[config.mk]
export PLATFORM = ihp-sg13g2
export DESIGN_NAME = rv32_alu_issue
export DESIGN_NICKNAME = d
export VERILOG_FILES = /design/src/rtl/rv32_alu_issue.sv
export SDC_FILE = /design/constraint.sdc
export NUM_CORES = 2
export LEC_CHECK = 0
export BUFFER_PORTS_ARGS = -buffer_cell sg13g2_buf_4
export CAP_MARGIN = 10
export CORE_MARGIN = 35
export CORE_UTILIZATION = 55
export CTS_CLUSTER_SIZE = 6
export DETAILED_ROUTE_END_ITERATION = 7
export HOLD_SLACK_MARGIN = 0.08
export PLACE_DENSITY = 0.74
export SLEW_MARGIN = 15
export SYNTH_ARGS = -nofsm -noshare
export SYNTH_HDL_FRONTEND = slang
export SYNTH_SLANG_ARGS = --single-unit
[constraint.sdc]
create_clock -name clk -period 64.8 [get_ports clk]
set_input_delay 6.48 -clock clk [delete_from_list [all_inputs] [get_ports clk]]
set_output_delay 6.48 -clock clk [all_outputs]
set_load 0.02 [all_outputs]
[src/rtl/rv32_alu_issue.sv]
// Issue stage for the combinational RV32I ALU. The stage accepts one OP or
// OP-IMM instruction, reads its sources from the internal register file,
// presents the operands to the ALU, and writes the result back to rd.
// Only one instruction is in flight: IDLE -> READ -> EXEC -> IDLE.
module rv32_alu_issue #(
  parameter int unsigned XLEN  = 32,
  parameter int unsigned NREGS = 32
) (
  input  logic            clk,
  input  logic            reset,
  input  logic [31:0]     instr,
  input  logic            instr_valid,
  output logic            instr_ready,
  output logic [XLEN-1:0] alu_operand1,
  output logic [XLEN-1:0] alu_operand2,
  output logic [3:0]      alu_operation,
  input  logic [XLEN-1:0] alu_result,
  output logic            retire_valid,
  output logic [4:0]      retire_rd,
  output logic [XLEN-1:0] retire_data,
  output logic            illegal,
  input  logic [4:0]      dbg_addr,
  output logic [XLEN-1:0] dbg_data
);

  typedef enum logic [1:0] {
    IDLE = 2'd0,
    READ = 2'd1,
    EXEC = 2'd2
  } state_t;

  localparam logic [6:0] OPC_OP     = 7'b0110011;
  localparam logic [6:0] OPC_OP_IMM = 7'b0010011;
  localparam logic [6:0] F7_ZERO    = 7'b0000000;
  localparam logic [6:0] F7_ALT     = 7'b0100000;

  state_t          state_q, state_d;
  logic [31:0]     instr_q, instr_d;
  logic [XLEN-1:0] op1_q, op1_d;
  logic [XLEN-1:0] op2_q, op2_d;
  logic [3:0]      opn_q, opn_d;
  logic            retire_valid_q, retire_valid_d;
  logic [4:0]      retire_rd_q, retire_rd_d;
  logic [XLEN-1:0] retire_data_q, retire_data_d;
  logic            illegal_q, illegal_d;
  logic [XLEN-1:0] rf_q [NREGS];
  logic            rf_we;

  // Instruction fields of the latched instruction
  logic [6:0]      opcode;
  logic [2:0]      funct3;
  logic [6:0]      funct7;
  logic [4:0]      rd, rs1, rs2;
  logic [XLEN-1:0] rs1_val, rs2_val;
  logic [XLEN-1:0] imm_sext, shamt_ext;
  logic            dec_legal;
  logic [XLEN-1:0] dec_op2;
  logic [3:0]      dec_opn;

  assign opcode    = instr_q[6:0];
  assign rd        = instr_q[11:7];
  assign funct3    = instr_q[14:12];
  assign rs1       = instr_q[19:15];
  assign rs2       = instr_q[24:20];
  assign funct7    = instr_q[31:25];
  assign rs1_val   = (rs1 == 5'd0) ? '0 : rf_q[rs1];
  assign rs2_val   = (rs2 == 5'd0) ? '0 : rf_q[rs2];
  assign imm_sext  = {{(XLEN-12){instr_q[31]}}, instr_q[31:20]};
  assign shamt_ext = {{(XLEN-5){1'b0}}, instr_q[24:20]};

  assign instr_ready   = (state_q == IDLE);
  assign alu_operand1  = op1_q;
  assign alu_operand2  = op2_q;
  assign alu_operation = opn_q;
  assign retire_valid  = retire_valid_q;
  assign retire_rd     = retire_rd_q;
  assign retire_data   = retire_data_q;
  assign illegal       = illegal_q;
  assign dbg_data      = (dbg_addr == 5'd0) ? '0 : rf_q[dbg_addr];

  // Decode the latched instruction into legality, operand2 and ALU code
  always_comb begin
    dec_legal = 1'b0;
    dec_op2   = rs2_val;
    dec_opn   = {instr_q[30], funct3};
    if (opcode == OPC_OP) begin
      dec_op2   = rs2_val;
      dec_opn   = {instr_q[30], funct3};
      dec_legal = (funct7 == F7_ZERO) ||
                  ((funct7 == F7_ALT) && ((funct3 == 3'b000) || (funct3 == 3'b101)));
    end else if (opcode == OPC_OP_IMM) begin
      case (funct3)
        3'b001: begin
          dec_op2   = shamt_ext;
          dec_opn   = 4'b0001;
          dec_legal = (funct7 == F7_ZERO);
        end
        3'b101: begin
          dec_op2   = shamt_ext;
          dec_opn   = (funct7 == F7_ALT) ? 4'b1101 : 4'b0101;
          dec_legal = (funct7 == F7_ZERO) || (funct7 == F7_ALT);
        end
        default: begin
          dec_op2   = imm_sext;
          dec_opn   = {1'b0, funct3};
          dec_legal = 1'b1;
        end
      endcase
    end
  end

  // Next-state and registered-output logic of the issue FSM
  always_comb begin
    state_d        = state_q;
    instr_d        = instr_q;
    op1_d          = op1_q;
    op2_d          = op2_q;
    opn_d          = opn_q;
    retire_valid_d = 1'b0;
    retire_rd_d    = retire_rd_q;
    retire_data_d  = retire_data_q;
    illegal_d      = 1'b0;
    rf_we          = 1'b0;
    case (state_q)
      IDLE: begin
        if (instr_valid) begin
          instr_d = instr;
          state_d = READ;
        end
      end
      READ: begin
        if (dec_legal) begin
          op1_d   = rs1_val;
          op2_d   = dec_op2;
          opn_d   = dec_opn;
          state_d = EXEC;
        end else begin
          illegal_d = 1'b1;
          state_d   = IDLE;
        end
      end
      EXEC: begin
        rf_we          = (rd != 5'd0);
        retire_valid_d = 1'b1;
        retire_rd_d    = rd;
        retire_data_d  = alu_result;
        state_d        = IDLE;
      end
      default: state_d = IDLE;
    endcase
  end

  // State and output registers
  always_ff @(posedge clk or posedge reset) begin
    if (reset) begin
      state_q        <= IDLE;
      instr_q        <= '0;
      op1_q          <= '0;
      op2_q          <= '0;
      opn_q          <= '0;
      retire_valid_q <= 1'b0;
      retire_rd_q    <= '0;
      retire_data_q  <= '0;
      illegal_q      <= 1'b0;
    end else begin
      state_q        <= state_d;
      instr_q        <= instr_d;
      op1_q          <= op1_d;
      op2_q          <= op2_d;
      opn_q          <= opn_d;
      retire_valid_q <= retire_valid_d;
      retire_rd_q    <= retire_rd_d;
      retire_data_q  <= retire_data_d;
      illegal_q      <= illegal_d;
    end
  end

  // Register file write-back; x0 is never written
  always_ff @(posedge clk or posedge reset) begin
    if (reset) begin
      for (int unsigned i = 0; i < NREGS; i++) begin
        rf_q[i] <= '0;
      end
    end else if (rf_we) begin
      rf_q[rd] <= alu_result;
    end
  end

endmodule

# Word level (Yosys, flattened, before mapping)
# Cells that the tools add are included.
[totals] output_inout_bits=140 reg_bits=1165 word_cells=105 in_bits=72
[classes] n_lt_le_gt_ge=5 n_bitwise=4 n_eq_ne=8 n_reduce_logical=15 mux=32
[ops] cell="1024-bit bitwise mux" n=1
[ops] cell="32-bit binary-select mux with 5-bit select" n=3
[ops] cell="32-bit two-way mux" n=13
[ops] cell="32-bit demux with 5-bit select" n=1
[ops] cell="6-bit >= comparator, second input constant" n=4
[ops] cell="5-bit NOT with 6-bit output" n=4
[ops] cell="5-bit zero test" n=3
[ops] cell="7-bit by 6-bit == test with 1-bit output, second input constant" n=2
[ops] cell="4-bit two-way mux" n=3
[ops] cell="4-bit case mux with 2 select lines" n=1
[ops] cell="7-bit by 5-bit == test with 1-bit output, second input constant" n=1
[ops] cell="7-bit zero test" n=1
[ops] cell="6-bit by 1-bit < comparator with 1-bit output, second input constant" n=1
[ops] cell="1-bit two-way mux" n=6
[ops] cell="5-bit nonzero test" n=1
[ops] cell="2-bit two-way mux" n=2
[ops] cell="2-bit case mux with 2 select lines" n=1
[ops] cell="2-bit AND reduction" n=2
[ops] cell="3-bit by 1-bit == test with 1-bit output, second input constant" n=1
[ops] cell="3-bit == test, second input constant" n=1
[ops] cell="3-bit zero test" n=1
[ops] cell="1-bit logical OR" n=3
[ops] cell="2-bit by 1-bit == test with 1-bit output, second input constant" n=1
[ops] cell="2-bit == test, second input constant" n=1
[ops] cell="other kinds (5)" n=6

# Logic depth before layout (Yosys ltp)
[depth] word_depth=7 depth_mapped=11 mapped_depth_nobuf=7

# Worst setup path before layout
# No wires, ideal clock.
[synth_path] kind="in2out" start="input dbg_addr[0]" end="output dbg_data[20]" n_path_buf=4 setup_slack_ps=50762 path_stages=7 t_required_ps=58320 arrival_time_ps=7558 cell_sequence="buf_2 -> buf_2 -> buf_2 -> buf_2 -> mux4_1 -> mux4_1 -> mux2_1"
[synth_via] elab_chain_cells=5 elab_cells_between_ends=6 classes_between="mux: 4; bitwise: 1; reduce/logical: 1"
[synth_lines] item="from (decl)" line_no="22" text="input logic [4:0] dbg_addr,"
[synth_lines] item="5-bit NOT with 6-bit output (not written as such)" line_no="79" text="assign dbg_data = (dbg_addr == 5'd0) ? '0 : rf_q[dbg_addr];"
[synth_lines] item="32-bit binary-select mux with 5-bit select" line_no="79"
[synth_lines] item="32-bit two-way mux (not written as such) (2 in a row)" line_no="79"
[synth_lines] item="32-bit two-way mux (*)" line_no="79"
[synth_lines] item="to (decl)" line_no="23" text="output logic [XLEN-1:0] dbg_data"
# Mark *: on every way between the ends. The rest lies on a longest branch, timed or not. The select of a mux whose other input is x is not followed.

# Worst setup path after layout
[layout_path] start="input dbg_addr[2]" end="output dbg_data[28]"
# The elaborated chain is that of the path after synthesis.

==> results by group <==
Worst setup path
  – Launching instance or port of the critical path: dbg_addr[2]
  – Flop-to-flop setup slack: 60690 ps
  – Critical path cell sequence: buf_4 > buf_1 > buf_1 > buf_1 > buf_1 > buf_1 > buf_1 > buf_1 > buf_1 > mux4_1 > mux4_1 > mux2_1 > buf_4
  – Worst path arrival time: 9860 ps
  – Reg-to-reg critical path endpoint: alu_operand2[20]$_DFFE_PP0P_
  – Type of element capturing the critical path: primary output
  – Cell repeated most along the worst path: buf_1
  – Cell with the largest stage delay on the worst path: buf_1
  – Termination of the worst setup path: dbg_data[28]
  – Maximum single-stage delay on the critical path: 370 ps
  – Critical path fanouts, max: 8
  – Req. time, crit path: 58320 ps
  – Worst Reg2Reg Path Length in Cells: 13
  – R2R Path Start: instr_q[21]$_DFFE_PP0P_
  – Setup crit start kind: primary input
  – Path type of the worst setup path: primary input to primary output

Clock tree
  – Clock buffers created by TritonCTS: 238
  – Root buffer cell: buf_16
  – Latest clock arrival within the worst-skew pair: 440 ps
  – Clock Pin Slew Worst Setup and Hold Paths: 20 ps
  – CTS resizes: 0
  – # H-tree levels: 5
  – Hold_buf cts: 0
  – # Post-CTS Setup Buffers: 0
  – CTS tree: done
  – Worst-case clock buffer depth: 4
  – Clock sinks: 1133

Route
  – Routed wire length: 329000 µm
  – Count of nets left with antenna violations after detail routing: 0
  – Vias per std cell: 8.76
  – Violation count after the first detailed-routing iteration: 4344
  – Average wire per cell in the routed design: 60.0 µm
  – Count of vias placed by the detailed router: 48000
  – First drt pass iteration count: 5
  – Post-route DRC: 0

Yosys
  – Proportion of synthesized chip area in sequential cells: 45.4%
  – Distinct cell type count of the synthesized netlist: 37
  – Area of the mapped netlist: 122000 µm²
  – Cell count after synthesis: 4752
  – Post-synthesis average cell area: 25.7 µm²
  – Synthesized net count: 4824
  – Yosys warns: 1
  – Number of register bits inferred by synthesis: 1133

Min path
  – Class of the tightest hold or removal check: flip-flop to flip-flop
  – Worst hold path cell count: 2

Die
  – Total number of tap cells: 0
  – Initial Utilization: 55.8%
  – Horizontal die dimension: 541 µm
  – Vertical die dimension: 541 µm
  – IO Count: 212
  – Total core area: 219000 µm²
  – Total Die Area: 293000 µm²
  – Floorplan row count: 123

Timing
  – Final setup violation count: 0
  – Endpoints failing hold: 0
  – Tcrit/Tclk final: 25.2%
  – Worst slew margin relative to its limit: 47.2%
  – Slew at the pin closest to its max-slew limit: 1320 ps
  – Minimum clock period after layout: 16340 ps
  – Clock skew after layout: 14.7 ps
  – Final Slew Violations: 0
  – Setup repair after global routing missed its margin: no
  – Summed negative setup slack over all endpoints: 0 ps
  – Max-fanout violation count: 2
  – Highest clock rate: 61.2 MHz

Place
  – Placed Instances: 5232
  – Number of input and output port buffers inserted: 211
  – Detailed Place HPWL: 246000 µm
  – Global placer's final weighted congestion: 0.538
  – Area of placed instances: 125000 µm²

Flow run
  – Max-Cap Viols: 0

Pwr
  – Total power after layout: 2.06 mW
  – Static leakage: 6300 nW
  – Worst ir drop on vdd: 0.290 mV
  – Power density over the cells: 15.2 nW/µm²

GRT
  – Number of global-route vias before repair: 48300
  – GRT Residual Overflow: 0
  – Global-route total usage across every layer: 13.9%
  – Antenna violations before repair: 2
  – Maximum number of pins on one net before global-route repair: 17
  – Wire length of the first global-routing pass: 456000 µm

Final layout
  – Share of post-route cells with drive strength above 1: 8.60%
  – Final core utilization: 62.1%
  – Post-layout nets: 5544
  – Most frequent cells in the layout: 1277 x mux2_1, 1133 x dfrbpq_1, 869 x buf_1
  – Area added between synthesis and finish: 11.2%
  – Post-route cell area: 136000 µm²
  – Final Instance Count excl. Fillers: 5479
  – Count of fill cells added during filler insertion: 9582
  – Commonest non-fill, non-tap cell in the layout: mux2_1

Run status
  – Failing checks: max-fanout violations
  – Run status: complete, but fails checks
[cell usage after synthesis, drive strengths merged]
| master | n | share of area (%) |
|---|---|---|
| mux4 | 720 | 22 |
| nor4 | 12 | 0.12 |
| xor2 | 1 | 0.012 |
| nor3 | 18 | 0.15 |
| nand2b | 103 | 0.76 |
| a21o | 13 | 0.14 |
| and3 | 3 | 0.031 |
| mux2 | 1277 | 19 |
| nand3 | 54 | 0.40 |
| buf | 600 | 5.4 |
| dfrbpq | 1133 | 45 |
| a221oi | 55 | 0.65 |
| o21ai | 166 | 1.2 |
| or3 | 6 | 0.062 |
| or4 | 2 | 0.024 |
| a21oi | 52 | 0.39 |
| and2 | 21 | 0.16 |
| nor2 | 91 | 0.55 |
| nand2 | 116 | 0.69 |
| nand3b | 6 | 0.062 |
| nand4 | 36 | 0.32 |
| a22oi | 148 | 1.3 |
| nor2b | 25 | 0.19 |
| inv | 85 | 0.40 |
| or2 | 9 | 0.067 |
[worst max-delay path, delay by kind of cell]
kind                   cells  cell delay, ps
muxes                      3             680
buffers and inverters     10            2700
[logic make-up (layout without fill, tap and decap cells)]
kind of cell / count (synthesis) / in the layout / share of synthesized area (%)
simple gates: 502 / 502 / 3.59
xor+xnor: 1 / 1 / 0.0119
flops: 1133 / 1133 / 45.4
buf+inv: 685 / 1407 / 5.84
mux: 1997 / 1997 / 41.4
compound gates: 434 / 434 / 3.73
other cells: 0 / 5 / 0
[worst min path at each step]
stage                                       from                           end  slack, ps
floorplan                instr_q[30]$_DFFE_PP0P_  alu_operation[3]$_DFFE_PP0P_        290
global placement    alu_operand1[11]$_DFFE_PP0P_  alu_operand1[11]$_DFFE_PP0P_        280
detailed placement  alu_operand1[11]$_DFFE_PP0P_  alu_operand1[11]$_DFFE_PP0P_        290
CTS                 alu_operand1[11]$_DFFE_PP0P_  alu_operand1[11]$_DFFE_PP0P_        290
global route        alu_operation[3]$_DFFE_PP0P_  alu_operation[3]$_DFFE_PP0P_        310
finish              alu_operand1[11]$_DFFE_PP0P_  alu_operand1[11]$_DFFE_PP0P_        300
[layout make-up]
class	instances	area [µm²]	share of cell area (%)
multi-input combinational	2934	59600	43.8
antenna	5	27.2	0.0200
clock inverter	1	5.44	0.00401
inverter	85	484	0.357
clock buffer	241	10900	8.04
timing repair buffer	1080	9370	6.90
sequential	1133	55500	40.8
[registers in the layout, indices dropped and copies added, names as in the netlist]
signal,count
retire_rd,5
state_q,2
retire_data,32
retire_valid,1
alu_operand2,32
alu_operation,4
illegal,1
alu_operand1,32
rf_q,992
instr_q,32
[report_power, final]
part	switching [mW]	internal [mW]	total [mW]
Combinational	0.139	0.150	0.290
Clock	0.246	0.540	0.790
Sequential	0.0114	0.967	0.979
Total	0.396	1.66	2.06
[metal layers]
| metal | vias up | share of wire, % | track usage, % | wire length [µm] |
|---|---|---|---|---|
| Metal2 | 24100 | 45 | 30.7 | 148000 |
| Metal1 | 21400 | - | - | - |
| Metal5 | - | 0.96 | 0.418 | 3150 |
| Metal4 | 120 | 5.8 | 0.832 | 19200 |
| Metal3 | 2299 | 48 | 24.2 | 159000 |
[metrics by stage]
stage / worst slack, ps / hold WS, ps
final: 48460 / 297
after global routing: 48350 / 310
after CTS: 48530 / 294
after global placement: 48600 / 281
after floorplan: 39150 / 288
after detailed placement: 48540 / 287
No activity file was read; power rests on OpenSTA's default activity.
